<file path="src/rtl/wb_arb_pkg.sv">
// Shared types and defaults for the register-file write-port arbiter.
// Imported by the interface, the wait counter and the arbiter top.
package wb_arb_pkg;

    localparam int DW_DEF       = 32;
    localparam int AW_DEF       = 5;
    localparam int MAX_WAIT_DEF = 4;
    localparam int REG_ZERO     = 0;

    typedef enum logic {
        ST_PIPE,
        ST_FORCE
    } arb_state_e;

endpackage

</file>
<file path="src/rtl/wb_port_arbiter_if.sv">
// Write-port bundle: S3 writeback request, MCU valid/ready result
// channel and the registered register-file write port.
import wb_arb_pkg::*;

interface wb_port_arbiter_if #(
    parameter int DW = DW_DEF,
    parameter int AW = AW_DEF
);
    logic          pipe_we;
    logic [AW-1:0] pipe_sel;
    logic [DW-1:0] pipe_data;
    logic          mc_valid;
    logic [AW-1:0] mc_sel;
    logic [DW-1:0] mc_data;
    logic          mc_ready;
    logic          pipe_stall;
    logic          rf_we;
    logic [AW-1:0] rf_sel;
    logic [DW-1:0] rf_data;
    logic          mc_drop;

    modport master (
        output pipe_we, pipe_sel, pipe_data,
        output mc_valid, mc_sel, mc_data,
        input  mc_ready, pipe_stall,
        input  rf_we, rf_sel, rf_data, mc_drop
    );

    modport slave (
        input  pipe_we, pipe_sel, pipe_data,
        input  mc_valid, mc_sel, mc_data,
        output mc_ready, pipe_stall,
        output rf_we, rf_sel, rf_data, mc_drop
    );
endinterface

</file>
<file path="src/rtl/wb_arb_sat_counter.sv">
// Saturating count of consecutive cycles an MCU result was blocked.
// Clear takes priority over increment.
import wb_arb_pkg::*;

module wb_arb_sat_counter #(
    parameter  int MAX = MAX_WAIT_DEF,
    localparam int CW  = $clog2(MAX + 1)
) (
    input  logic          clk,
    input  logic          rst,
    input  logic          inc,
    input  logic          clr,
    output logic [CW-1:0] cnt,
    output logic          at_max
);
    logic [CW-1:0] cnt_q;
    logic [CW-1:0] cnt_d;

    assign at_max = (cnt_q == CW'(MAX));
    assign cnt    = cnt_q;

    always_comb begin
        cnt_d = cnt_q;
        if (clr) begin
            cnt_d = '0;
        end else if (inc && !at_max) begin
            cnt_d = cnt_q + CW'(1);
        end
    end

    always_ff @(posedge clk) begin
        if (rst) begin
            cnt_q <= '0;
        end else begin
            cnt_q <= cnt_d;
        end
    end
endmodule

</file>
<file path="src/rtl/wb_port_arbiter.sv">
// Shares the register-file write port between S3 writeback and the MCU,
// with starvation forcing and same-register conflict resolution.
import wb_arb_pkg::*;

module wb_port_arbiter #(
    parameter int DW       = DW_DEF,
    parameter int AW       = AW_DEF,
    parameter int MAX_WAIT = MAX_WAIT_DEF
) (
    input  logic               clk,
    input  logic               rst,
    wb_port_arbiter_if.slave   bus
);
    localparam int CW = $clog2(MAX_WAIT + 1);

    arb_state_e    state_q, state_d;
    logic          rf_we_q, rf_we_d;
    logic [AW-1:0] rf_sel_q, rf_sel_d;
    logic [DW-1:0] rf_data_q, rf_data_d;
    logic          mc_drop_q, mc_drop_d;

    logic          preq, mreq, mzero, same_sel;
    logic          grant_pipe, grant_mc;
    logic          mc_ready_c, pipe_stall_c;
    logic          cnt_inc, cnt_clr;
    logic [CW-1:0] cnt;
    logic          at_max, near_max;

    assign preq     = bus.pipe_we && (bus.pipe_sel != AW'(REG_ZERO));
    assign mreq     = bus.mc_valid && (bus.mc_sel != AW'(REG_ZERO));
    assign mzero    = bus.mc_valid && (bus.mc_sel == AW'(REG_ZERO));
    assign same_sel = (bus.pipe_sel == bus.mc_sel);
    // This blocked cycle is the MAX_WAIT-th in a row.
    assign near_max = at_max || (cnt == CW'(MAX_WAIT - 1));

    wb_arb_sat_counter #(
        .MAX (MAX_WAIT)
    ) u_wait_cnt (
        .clk    (clk),
        .rst    (rst),
        .inc    (cnt_inc),
        .clr    (cnt_clr),
        .cnt    (cnt),
        .at_max (at_max)
    );

    always_comb begin
        state_d      = ST_PIPE;
        grant_pipe   = 1'b0;
        grant_mc     = 1'b0;
        mc_ready_c   = 1'b0;
        pipe_stall_c = 1'b0;
        mc_drop_d    = 1'b0;
        cnt_inc      = 1'b0;
        cnt_clr      = 1'b0;
        unique case (state_q)
            ST_PIPE: begin
                if (mzero) begin
                    mc_ready_c = 1'b1;
                    cnt_clr    = 1'b1;
                    grant_pipe = preq;
                end else if (mreq && preq) begin
                    grant_pipe = 1'b1;
                    if (same_sel) begin
                        // Older MCU value would be overwritten anyway.
                        mc_ready_c = 1'b1;
                        mc_drop_d  = 1'b1;
                        cnt_clr    = 1'b1;
                    end else begin
                        cnt_inc = 1'b1;
                        if (near_max) begin
                            state_d = ST_FORCE;
                        end
                    end
                end else if (mreq) begin
                    grant_mc   = 1'b1;
                    mc_ready_c = 1'b1;
                    cnt_clr    = 1'b1;
                end else begin
                    grant_pipe = preq;
                end
            end
            ST_FORCE: begin
                cnt_clr = 1'b1;
                if (mreq) begin
                    grant_mc     = 1'b1;
                    mc_ready_c   = 1'b1;
                    pipe_stall_c = preq;
                end else if (mzero) begin
                    mc_ready_c = 1'b1;
                    grant_pipe = preq;
                end else begin
                    pipe_stall_c = preq;
                end
            end
            default: begin
                state_d = ST_PIPE;
            end
        endcase
        if (rst) begin
            mc_ready_c   = 1'b0;
            pipe_stall_c = 1'b0;
        end
    end

    always_comb begin
        rf_we_d   = 1'b0;
        rf_sel_d  = rf_sel_q;
        rf_data_d = rf_data_q;
        if (grant_mc) begin
            rf_we_d   = 1'b1;
            rf_sel_d  = bus.mc_sel;
            rf_data_d = bus.mc_data;
        end else if (grant_pipe) begin
            rf_we_d   = 1'b1;
            rf_sel_d  = bus.pipe_sel;
            rf_data_d = bus.pipe_data;
        end
    end

    always_ff @(posedge clk) begin
        if (rst) begin
            state_q   <= ST_PIPE;
            rf_we_q   <= 1'b0;
            rf_sel_q  <= '0;
            rf_data_q <= '0;
            mc_drop_q <= 1'b0;
        end else begin
            state_q   <= state_d;
            rf_we_q   <= rf_we_d;
            rf_sel_q  <= rf_sel_d;
            rf_data_q <= rf_data_d;
            mc_drop_q <= mc_drop_d;
        end
    end

    assign bus.mc_ready   = mc_ready_c;
    assign bus.pipe_stall = pipe_stall_c;
    assign bus.rf_we      = rf_we_q;
    assign bus.rf_sel     = rf_sel_q;
    assign bus.rf_data    = rf_data_q;
    assign bus.mc_drop    = mc_drop_q;
endmodule
</file>
<file path="src/flat_wrapper.sv">
// flat-port wrapper written by rule: the top's interface ports become plain ports
module wb_port_arbiter_flat 
#(
    parameter int DW       = DW_DEF,
    parameter int AW       = AW_DEF,
    parameter int MAX_WAIT = MAX_WAIT_DEF
)
  (clk, rst, bus_pipe_we, bus_pipe_sel, bus_pipe_data, bus_mc_valid, bus_mc_sel, bus_mc_data, bus_mc_ready, bus_pipe_stall, bus_rf_we, bus_rf_sel, bus_rf_data, bus_mc_drop);
  wb_port_arbiter_if #(.DW(DW), .AW(AW)) bus_i ();
  input  logic clk;
  input  logic rst;
  input wire logic [$bits(bus_i.pipe_we)-1:0] bus_pipe_we;
  input wire logic [$bits(bus_i.pipe_sel)-1:0] bus_pipe_sel;
  input wire logic [$bits(bus_i.pipe_data)-1:0] bus_pipe_data;
  input wire logic [$bits(bus_i.mc_valid)-1:0] bus_mc_valid;
  input wire logic [$bits(bus_i.mc_sel)-1:0] bus_mc_sel;
  input wire logic [$bits(bus_i.mc_data)-1:0] bus_mc_data;
  output wire logic [$bits(bus_i.mc_ready)-1:0] bus_mc_ready;
  output wire logic [$bits(bus_i.pipe_stall)-1:0] bus_pipe_stall;
  output wire logic [$bits(bus_i.rf_we)-1:0] bus_rf_we;
  output wire logic [$bits(bus_i.rf_sel)-1:0] bus_rf_sel;
  output wire logic [$bits(bus_i.rf_data)-1:0] bus_rf_data;
  output wire logic [$bits(bus_i.mc_drop)-1:0] bus_mc_drop;
  assign bus_i.pipe_we = bus_pipe_we;
  assign bus_i.pipe_sel = bus_pipe_sel;
  assign bus_i.pipe_data = bus_pipe_data;
  assign bus_i.mc_valid = bus_mc_valid;
  assign bus_i.mc_sel = bus_mc_sel;
  assign bus_i.mc_data = bus_mc_data;
  assign bus_mc_ready = bus_i.mc_ready;
  assign bus_pipe_stall = bus_i.pipe_stall;
  assign bus_rf_we = bus_i.rf_we;
  assign bus_rf_sel = bus_i.rf_sel;
  assign bus_rf_data = bus_i.rf_data;
  assign bus_mc_drop = bus_i.mc_drop;
  wb_port_arbiter #(.DW(DW), .AW(AW), .MAX_WAIT(MAX_WAIT)) u_core (.clk(clk), .rst(rst), .bus(bus_i));
endmodule
</file>
<file path="config.mk">
export PLATFORM = ihp-sg13g2
export DESIGN_NAME = wb_port_arbiter_flat
export DESIGN_NICKNAME = d
export VERILOG_FILES = /design/src/rtl/wb_arb_pkg.sv /design/src/rtl/wb_port_arbiter_if.sv /design/src/rtl/wb_arb_sat_counter.sv /design/src/rtl/wb_port_arbiter.sv /design/src/flat_wrapper.sv
export SDC_FILE = /design/constraint.sdc
export NUM_CORES = 1
export LEC_CHECK = 0
export BUFFER_PORTS_ARGS = -buffer_cell sg13g2_buf_2
export CORE_UTILIZATION = 25
export DETAILED_ROUTE_END_ITERATION = 7
export PLACE_DENSITY_LB_ADDON = 0.3
export RECOVER_POWER = 50
export SYNTH_ARGS = -nofsm -noshare
export SYNTH_HDL_FRONTEND = slang
export SYNTH_HIERARCHICAL = 1
export SYNTH_SLANG_ARGS = --single-unit
</file>
<file path="constraint.sdc">
create_clock -name clk -period 1.3 [get_ports clk]
set_input_delay 0.26 -clock clk [delete_from_list [all_inputs] [get_ports clk]]
set_output_delay 0.26 -clock clk [all_outputs]
set_load 0.005 [all_outputs]
</file>
==> out/qor.tcl, run 1 <==
set qor(synth_cells) 282
set qor(timing_hold_violations_final) 0
set qor(fp.dieH_um) 170.9
set qor(grt.overflow.total) 0
set qor(globalplace.congestion) 0.5297
set qor(insertion_delay_ns) 0.23
set qor(routedWlPerCell_um) 23.64
set qor(grt_first_pass_wirelength_um) 18150
set qor(final_util) 0.3642
set qor(design.core.area_mm2) 0.01791
set qor(postLayoutCellArea_mm2) 0.006523
set qor(postCtsHoldBufs) 0
set qor(max_slew_margin) 0.9308
set qor(io_pins) 119
set qor(footprint_of_the_multi_input_gates_mm2) 0.001898
set qor(vias) 2540
set qor(worst_clock_skew_ns) 0.003359
set qor(num-fill-cells) 1207
set qor(detail_route.iter0.violations) 105
set qor(rr_worst_depth) 8
set qor(cpMaxStageDelayCell) {sg13g2_or4_1}
set qor(number_of_synthesis_warnings) 5
set qor(drive_gt1_frac) 0.2954
set qor(worst-slew-pin-transition_ns) 0.1734
set qor(yosys-top-cells-area) {sg13g2_dfrbpq_1 46%, sg13g2_a221oi_1 10%, sg13g2_a21oi_2 7.9%}
set qor(cts.root.buffer_cell) {sg13g2_buf_4}
set qor(end_kind) {output port}
set qor(critical-path-top-delay-family) {simple AND/OR/NAND/NOR gates}
set qor(critical_path.startpoint) {bus_mc_sel[3]}
set qor(place.detailed.hpwl_um) 9916
set qor(finalCriticalPeriod_ns) 1.253
set qor(post-synth-top-area-fraction) 0.4562
set qor(final_min_period_over_clock_period) 0.9636
set qor(stdcell_count) 501
set qor(dp.cells) 484
set qor(timing.critical_path.cells) {buf_2 -> or2_1 -> or4_1 -> buf_2 -> and4_1 -> nor2_2 -> buf_2}
set qor(initial_core_util) 0.2579
set qor(antenna_violations_before_repair) 0
set qor(yosysSeqAreaShare) 0.4562
set qor(netlist-cell-type-count) 30
set qor(max_freq_mhz) 798.2
set qor(post_drt_via_cell_ratio) 5.070
set qor(grt_max_degree) 9
set qor(diodes) 0
set qor(die_w_um) 170.9
set qor(critical_path.max_stage_delay_ns) 0.20
set qor(vdd_ir_drop_max_uv) 6371
set qor(run_status) {finished clean}
set qor(inserted_clock_buffers) 9
set qor(setup-tns-final_ns) 0
set qor(worst-path-max-fanout) 4
set qor(number_of_detailed_routing_iterations_run_before_antenna_repair) 4
set qor(critPathMostFrequentCell) {sg13g2_buf_2}
set qor(crit_type) {primary input to output port}
set qor(hold_path.class) {primary input to register}
set qor(setup.reg_to_reg.worst_slack_ns) 0.12
set qor(via_count_of_the_first_global_routing_pass) 2827
set qor(dr_wl_metal3_um) 5275
set qor(hp-start) {bus_mc_data[18]}
set qor(setup_viol) 0
set qor(cts_tree) {built}
set qor(syn_to_final_growth_pct) 41.26
set qor(yosys_register_bits) 43
set qor(ff_latch_area_mm2) 0.002107
set qor(cts.sinks) 43
set qor(critical_path.n_buffers_inverters) 3
set qor(drc_errors) 0
set qor(ctsHtreeMaxLevel) 3
set qor(maxUsedRoutingLayer) {Metal4}
set qor(timing.critical_path.required_ns) 1.04
set qor(synth_area_mm2) 0.004618
set qor(design.die.area_mm2) 0.02921
set qor(route.layer.metal2.wl_um) 6465
set qor(maxCapViolCount) 0
set qor(totalPowerFinal_mw) 2.998
set qor(min_path_cells) 3
set qor(power.density_mw_per_mm2) 459.6
set qor(wl_metal4_um) 102
set qor(tap-cell-count) 0
set qor(finalWirelength_um) 11840
set qor(port_buffers) 118
set qor(fp-row-count) 35
set qor(start_kind) {primary input}
set qor(syn_area_per_cell_um2) 16.37
set qor(worst_ep_arrival_time_ns) 0.99
set qor(min_delay_worst_endpoint) {u_core/bus.rf_data[18]}
set qor(timing.rr.start) {u_core/state_q}
set qor(layout.nets) 576
set qor(timing_max_transition_violations_final) 0
set qor(leakagePower_nw) 740.2
set qor(area_leader_netlist) {sg13g2_dfrbpq_1}
set qor(clk_pin_slew_ns) 0.05
set qor(ctsLongestPathBuffers) 2
set qor(worst_r2r_endpoint) {u_core/u_wait_cnt/cnt[2]}
set qor(rsz0062_at_grt) {yes}
set qor(groute.usage.overall) 0.05506
set qor(drt.antenna.violating_nets) 0
set qor(number_of_max_fanout_violations_in_the_final_report) 0
set qor(post_dp_cell_area_mm2) 0.006323
[sequential cells by signal, summed over array words and instances (netlist names)]
| name | flops |
|---|---|
| u_core/state_q | 1 |
| u_core/bus.mc_drop | 1 |
| u_core/bus.rf_we | 1 |
| u_core/bus.rf_data | 32 |
| u_core/bus.rf_sel | 5 |
| u_core/u_wait_cnt/cnt | 3 |
[cell type report]
cell class	count	area share
multi-input combinational	171	0.2910
inverter	43	0.03588
timing repair buffer	187	0.2782
tie	43	0.04784
sequential	43	0.3229
clock buffer	9	0.02003
clock inverter	5	0.004172
[per-stage QoR]
stage | hold slack, ns | setup slack [ns]
floorplan | 0.2723 | 0.01052
global placement | 0.2820 | -0.2112
detailed placement | 0.2867 | -0.2449
CTS | 0.1895 | 0.001376
global route | 0.1800 | -0.002798
finish | 0.2070 | 0.04726
[logic make-up (layout without fill, tap and decap cells)]
family                 count (synthesis)  in the layout  synth area share
flip-flops                            43             43            0.4562
buffers and inverters                 66            244            0.1348
XOR/XNOR                               7              7           0.02200
AO/OA/AOI/OAI                         93             93            0.2511
AND/OR/NAND/NOR                       70             70            0.1289
multiplexers                           1              1          0.003929
other                                  2             43          0.003143
[worst max-delay path by stage]
stage,end,depth (start not counted)
2_1_floorplan,u_core/bus.rf_data[28],8
3_3_place_gp,u_core/bus.rf_data[25],8
3_5_place_dp,u_core/bus.rf_data[3],8
4_1_cts,bus_mc_ready,7
5_1_grt,bus_mc_ready,7
6_report,bus_mc_ready,7
[report_power, final]
part	internal, mW	switching [mW]	total [mW]
registers	1.90	0.0322	1.93
clock network	0.267	0.319	0.586
logic	0.248	0.236	0.485
[synth_stat cells, drive strengths merged]
cell type / number
nor2: 5
or2: 1
xnor2: 2
a22oi: 1
nor3: 4
nor2b: 4
o21ai: 8
dfrbpq: 43
nand3: 3
a21oi: 51
xor2: 5
nand2: 36
nor4: 4
or4: 2
nand2b: 7
mux2: 1
and4: 1
a221oi: 32
buf: 23
inv: 43
and2: 2
a21o: 1
and3: 1
tiehi: 2
[tightest hold or removal path, delay by kind of cell]
family	cells	cell delay [ns]
simple gates	1	0.03
buf+inv	1	0.06
compound gates	1	0.05
[per-layer routing]
| metal | vias to the layer above | GRT usage |
|---|---|---|
| Metal4 | 0 | 0 |
| Metal3 | 24 | 0.09039 |
| Metal2 | 1115 | 0.1342 |
| Metal5 | - | 0 |
| Metal1 | 1401 | - |
[timing repair]
item / in CTS / in global routing
gates resized for setup: 3 / 12
endpoints found under the setup margin: 2 / 33
pin swaps: 3 / 7
setup buffers: 2 / 2
[placed cells by master, fill, tap and decap left out, types with 7 or more instances in the layout]
cell	count
sg13g2_buf_2	88
sg13g2_inv_1	48
sg13g2_a21oi_2	25
sg13g2_a21oi_1	26
sg13g2_nand2_1	36
sg13g2_buf_8	16
sg13g2_o21ai_1	8
sg13g2_a221oi_1	32
sg13g2_dfrbpq_1	43
sg13g2_buf_1	78
sg13g2_nand2b_1	7
sg13g2_buf_4	14
sg13g2_tiehi	43
Note: power is estimated with default switching activity, not from simulation.
==> inputs of run 2 (changes only) <==
Clock period 1.3 ns to 1.41 ns, I/O delays scaled along.
==> run 2 against run 1 <==
Against the previous run:
- register-to-register slack better by 0.07 ns
- design area down 1.5%
- cell count shrank 1.2%
- clock power fell by 9.6%
- flip-flop and latch count is the same
- critical path type unchanged
==> out/qor.tcl, run 2 (same netlist as run 1, synthesis figures left out) <==
set qor(inserted_clock_buffers) 9
set qor(diodes) 0
set qor(via_count_of_the_first_global_routing_pass) 2760
set qor(port_buffers) 118
set qor(insertion_delay_ns) 0.23
set qor(antenna_violations_before_repair) 0
set qor(cell_internal_pwr_mw) 2.215
set qor(finalCriticalPeriod_ns) 1.348
set qor(worst-slew-pin-transition_ns) 0.1969
set qor(ctsLongestPathBuffers) 2
set qor(pwr-share-seq) 0.648
set qor(die_w_um) 170.9
set qor(cpMaxStageDelayCell) {sg13g2_nor4_1}
set qor(vdd_ir_drop_max_uv) 4293
set qor(grt.overflow.total) 0
set qor(drive_gt1_frac) 0.2788
set qor(timing.critical_path.cells) {buf_2 -> nor4_1 -> buf_2 -> buf_1 -> a21oi_1 -> and4_1 -> nor2_1 -> buf_2}
set qor(ctsHtreeMaxLevel) 3
set qor(place.detailed.hpwl_um) 9699
set qor(timing.critical_path.required_ns) 1.13
set qor(worst-path-max-fanout) 4
set qor(min_delay_worst_endpoint) {u_core/bus.rf_data[1]}
set qor(maxCapViolCount) 0
set qor(finalWorstSetupSlack_ns) 0.06225
set qor(hold_path.class) {primary input to register}
set qor(hp-start) {bus_mc_data[1]}
set qor(post_drt_via_cell_ratio) 5.131
set qor(grt_max_degree) 9
set qor(routedWlPerCell_um) 23.17
set qor(detailedPlace.worstSlack_ns) -0.1128
set qor(clk_pin_slew_ns) 0.04
set qor(largest_reg_flops) 32
set qor(setup_viol) 0
set qor(p_clk_frac) 0.193
set qor(number_of_detailed_routing_iterations_run_before_antenna_repair) 4
set qor(worst_ep_arrival_time_ns) 1.07
set qor(rr_worst_depth) 8
set qor(start_kind) {primary input}
set qor(fp.dieH_um) 170.9
set qor(syn_to_final_growth_pct) 39.17
set qor(groute.usage.overall) 0.05400
set qor(max_slew_margin) 0.9215
set qor(crit_type) {primary input to output port}
set qor(worst_r2r_endpoint) {u_core/u_wait_cnt/cnt[2]}
set qor(cts_tree) {built}
set qor(drt.antenna.violating_nets) 0
set qor(postCtsHoldBufs) 0
set qor(setup.reg_to_reg.worst_slack_ns) 0.19
set qor(num-fill-cells) 1217
set qor(tap-cell-count) 0
set qor(power.density_mw_per_mm2) 426.6
set qor(setup-tns-final_ns) 0
set qor(fp-row-count) 35
set qor(max_freq_mhz) 742.0
set qor(layout.nets) 570
set qor(power_frac_comb) 0.159
set qor(vias) 2540
set qor(run_status) {finished clean}
set qor(post_dp_cell_area_mm2) 0.006325
set qor(drc_errors) 0
set qor(critPathMostFrequentCell) {sg13g2_buf_2}
set qor(design.core.area_mm2) 0.01791
set qor(io_pins) 119
set qor(cts.root.buffer_cell) {sg13g2_buf_4}
set qor(layout.cells.most_common) {sg13g2_buf_2}
set qor(timing_hold_violations_final) 0
set qor(most-common-layout-cells) {89 x sg13g2_buf_2, 79 x sg13g2_buf_1, 48 x sg13g2_inv_1}
set qor(net-switching-power_mw) 0.5262
set qor(critical_path.max_stage_delay_ns) 0.15
set qor(detail_route.iter0.violations) 80
set qor(power.share.switching) 0.1920
set qor(finalWirelength_um) 11470
set qor(end_kind) {output port}
set qor(rsz0062_at_grt) {no}
set qor(number_of_max_fanout_violations_in_the_final_report) 0
set qor(design.die.area_mm2) 0.02921
set qor(worst_clock_skew_ns) 0.001854
set qor(leakagePower_nw) 744.6
set qor(final_min_period_over_clock_period) 0.9559
set qor(initial_core_util) 0.2579
set qor(min_path_cells) 3
set qor(cts.sinks) 43
set qor(timing_max_transition_violations_final) 0
set qor(timing.rr.start) {u_core/state_q}
set qor(grt_first_pass_wirelength_um) 17730
set qor(globalplace.congestion) 0.5279
set qor(worst_hold_margin_ns) 0.2304
set qor(postLayoutCellArea_mm2) 0.006427
[run 2: cell types whose count changed in the layout (fill, tap and decap cells not counted), sizes merged]
cell and change:
buf -6
[run 2: critical path: cells and delay by family]
family          cells  cell delay, ns
compound gates      1            0.08
simple gates        3            0.35
buf+inv             4            0.35
[run 2: area by class of cell]
class	count	area (µm²)	area share
Clock buffer	9	130.6	0.02033
Clock inverter	5	27.22	0.004235
Inverter	43	234.1	0.03642
Multi-Input combinational cell	171	1882	0.2928
Sequential cell	43	2107	0.3278
Tie cell	43	312.1	0.04856
Timing Repair Buffer	181	1735	0.2699
[run 2: how the worst max path moves through the flow]
stage,startpoint,endpoint,cells past startpoint,slack (ns)
2_1_floorplan,bus_mc_sel[3],u_core/bus.rf_data[28],8,0.09
6_report,bus_pipe_sel[3],bus_mc_ready,8,0.06
3_3_place_gp,bus_pipe_sel[3],u_core/bus.rf_data[11],8,-0.12
4_1_cts,bus_mc_sel[3],bus_mc_ready,8,0.04
5_1_grt,bus_pipe_sel[3],bus_mc_ready,8,0.002
3_5_place_dp,bus_pipe_sel[3],u_core/bus.rf_data[14],8,-0.11
[run 2: power by group through the flow]
stage / combinational [mW] / sequential [mW] / clock [mW]
after global placement: 0.448 / 1.80 / 0
after CTS: 0.455 / 1.78 / 0.564
final: 0.435 / 1.78 / 0.530
after global routing: 0.486 / 1.78 / 0.617
after floorplan: 0.216 / 1.79 / 0
after detailed placement: 0.454 / 1.80 / 0
[run 2: metal layers]
layer	vias up	global-route usage	routed length [µm]	share of wire
Metal5	-	0	0	0
Metal2	1118	0.1306	6214	0.54
Metal4	0	0	87	0.0076
Metal3	33	0.08943	5166	0.45
Metal1	1389	-	-	-
[run 2: repair_timing]
item	in CTS	in global routing
resized for setup	0	1
setup buffers	0	1
endpoints found under the setup margin	0	1
[run 2: per-stage QoR]
step                      std cells  power (mW)  utilization
after global placement          480       2.247       0.3532
final                           495       2.742       0.3589
after CTS                       494       2.798       0.3620
after global routing            495       2.885       0.3589
after floorplan                 323       2.010            -
after detailed placement        480       2.254       0.3532
==> inputs of run 3 (changes only) <==
Settings changed: PLACE_DENSITY_LB_ADDON 0.3 to 0.12.
==> run 3 against run 2 <==
Against the previous run:
- highest routed layer unchanged
- power is 0.70% higher
- die area is the same
- sequential power about the same
- clock skew grew 0.00099 ns
- count of clock-buffer cells in the layout unchanged
- design area increased by 1.6%
- critical path depth unchanged
- combinational power increased by 2%
- wire length grew 3.2%
- cell count rose by 2.6%
==> out/qor.tcl, run 3 (same netlist as run 1, synthesis figures left out) <==
set qor(cts.root.buffer_cell) {sg13g2_buf_4}
set qor(final_util) 0.3647
set qor(maxUsedRoutingLayer) {Metal4}
set qor(tap-cell-count) 0
set qor(number_of_max_fanout_violations_in_the_final_report) 0
set qor(cpMaxStageDelayCell) {sg13g2_xor2_1}
set qor(rr_worst_depth) 7
set qor(via_count_of_the_first_global_routing_pass) 2806
set qor(wl_metal4_um) 50
set qor(routedWlPerCell_um) 23.31
set qor(syn_to_final_growth_pct) 41.45
set qor(grt.overflow.total) 0
set qor(design.core.area_mm2) 0.01791
set qor(worst_ep_arrival_time_ns) 1.05
set qor(post_drt_via_cell_ratio) 4.951
set qor(postLayoutCellArea_mm2) 0.006532
set qor(insertion_delay_ns) 0.23
set qor(rsz0062_at_grt) {no}
set qor(die_w_um) 170.9
set qor(leakagePower_nw) 734.5
set qor(io_pins) 119
set qor(postCtsHoldBufs) 0
set qor(max_freq_mhz) 751.2
set qor(dr_wl_metal3_um) 5388
set qor(vias) 2515
set qor(antenna_violations_before_repair) 0
set qor(detailedPlace.worstSlack_ns) -0.2962
set qor(diodes) 0
set qor(fp.dieH_um) 170.9
set qor(path_depth) 8
set qor(post_dp_cell_area_mm2) 0.006363
set qor(ctsHtreeMaxLevel) 3
set qor(timing.critical_path.required_ns) 1.13
set qor(critical_path.n_buffers_inverters) 3
set qor(crit_type) {primary input to output port}
set qor(worst_clock_skew_ns) 0.002846
set qor(vdd_ir_drop_max_uv) 3991
set qor(timing.critical_path.cells) {buf_1 -> buf_1 -> xor2_1 -> nor3_2 -> nand3_1 -> and4_1 -> nor2_1 -> buf_2}
set qor(worst-path-max-fanout) 3
set qor(drt.antenna.violating_nets) 0
set qor(clk_pin_slew_ns) 0.05
set qor(detail_route.iter0.violations) 135
set qor(totalPowerFinal_mw) 2.761
set qor(end_kind) {output port}
set qor(stdcell_count) 508
set qor(inserted_clock_buffers) 9
set qor(start_kind) {primary input}
set qor(design.die.area_mm2) 0.02921
set qor(run_status) {finished clean}
set qor(worst_hold_margin_ns) 0.2245
set qor(port_buffers) 118
set qor(finalWirelength_um) 11840
set qor(maxCapViolCount) 0
set qor(setup_viol) 0
set qor(fp-row-count) 35
set qor(timing_max_transition_violations_final) 0
set qor(timing_hold_violations_final) 0
set qor(cts_tree) {built}
set qor(largest_reg_flops) 32
set qor(globalplace.congestion) 0.5352
set qor(ctsLongestPathBuffers) 2
set qor(worst-slew-pin-transition_ns) 0.2045
set qor(cts.sinks) 43
set qor(finalWorstSetupSlack_ns) 0.07874
set qor(setup-tns-final_ns) 0
set qor(finalCriticalPeriod_ns) 1.331
set qor(drive_gt1_frac) 0.2835
set qor(min_path_cells) 3
set qor(grt_first_pass_wirelength_um) 18190
set qor(hold_path.class) {primary input to register}
set qor(dp.cells) 490
set qor(route.layer.metal2.wl_um) 6400
set qor(power.density_mw_per_mm2) 422.7
set qor(groute.usage.overall) 0.05595
set qor(critical-path-top-delay-family) {simple AND/OR/NAND/NOR gates}
set qor(most-common-layout-cells) {87 x sg13g2_buf_2, 87 x sg13g2_buf_1, 48 x sg13g2_inv_1}
set qor(drc_errors) 0
set qor(final_min_period_over_clock_period) 0.9442
set qor(critPathMostFrequentCell) {sg13g2_buf_1}
set qor(number_of_detailed_routing_iterations_run_before_antenna_repair) 4
set qor(max_slew_margin) 0.9185
set qor(place.detailed.hpwl_um) 9822
set qor(critical_path.max_stage_delay_ns) 0.13
set qor(layout.nets) 583
set qor(initial_core_util) 0.2579
set qor(grt_max_degree) 9
==> run 3: path summary, 6_finish.rpt <==
| check | from | endpoint | slack [ns] |
|---|---|---|---|
| setup reg to reg | u_core/state_q | u_core/bus.rf_data[28] | 0.24 |
| hold / removal | bus_mc_data[6] | u_core/bus.rf_data[6] | 0.22 |
| setup / recovery | bus_mc_sel[3] | bus_mc_ready | 0.08 |
| hold reg to reg | u_core/bus.rf_sel[1] | u_core/bus.rf_sel[1] | 0.29 |
==> run 3: per-layer routing <==
layer / GRT usage / vias up
Metal5: 0 / -
Metal4: 0 / 0
Metal2: 0.1353 / 1088
Metal1: - / 1416
Metal3: 0.09269 / 11
==> run 3: what timing repair did <==
action | CTS | global route
pin swaps | 1 | 4
endpoints found under the setup margin | 6 | 29
setup buffers | 2 | 2
resized for setup | 2 | 7
==> run 3: tightest hold or removal path: stages <==
cell and delay, ns:
sg13g2_buf_2 0.06, sg13g2_nand2_1 0.03, sg13g2_a221oi_1 0.05
==> run 3: layout make-up <==
type	count	area, µm²
Inverter	43	234.1
Clock buffer	9	130.6
Tie cell	43	312.1
Sequential cell	43	2107
Timing Repair Buffer	194	1829
Clock inverter	5	27.22
Fill cell	1213	11380
Multi-Input combinational cell	171	1892
==> run 3: power breakdown <==
part	switching, mW	internal (mW)	total (mW)
clock network	0.294	0.246	0.541
logic	0.217	0.227	0.444
registers	0.0281	1.75	1.78
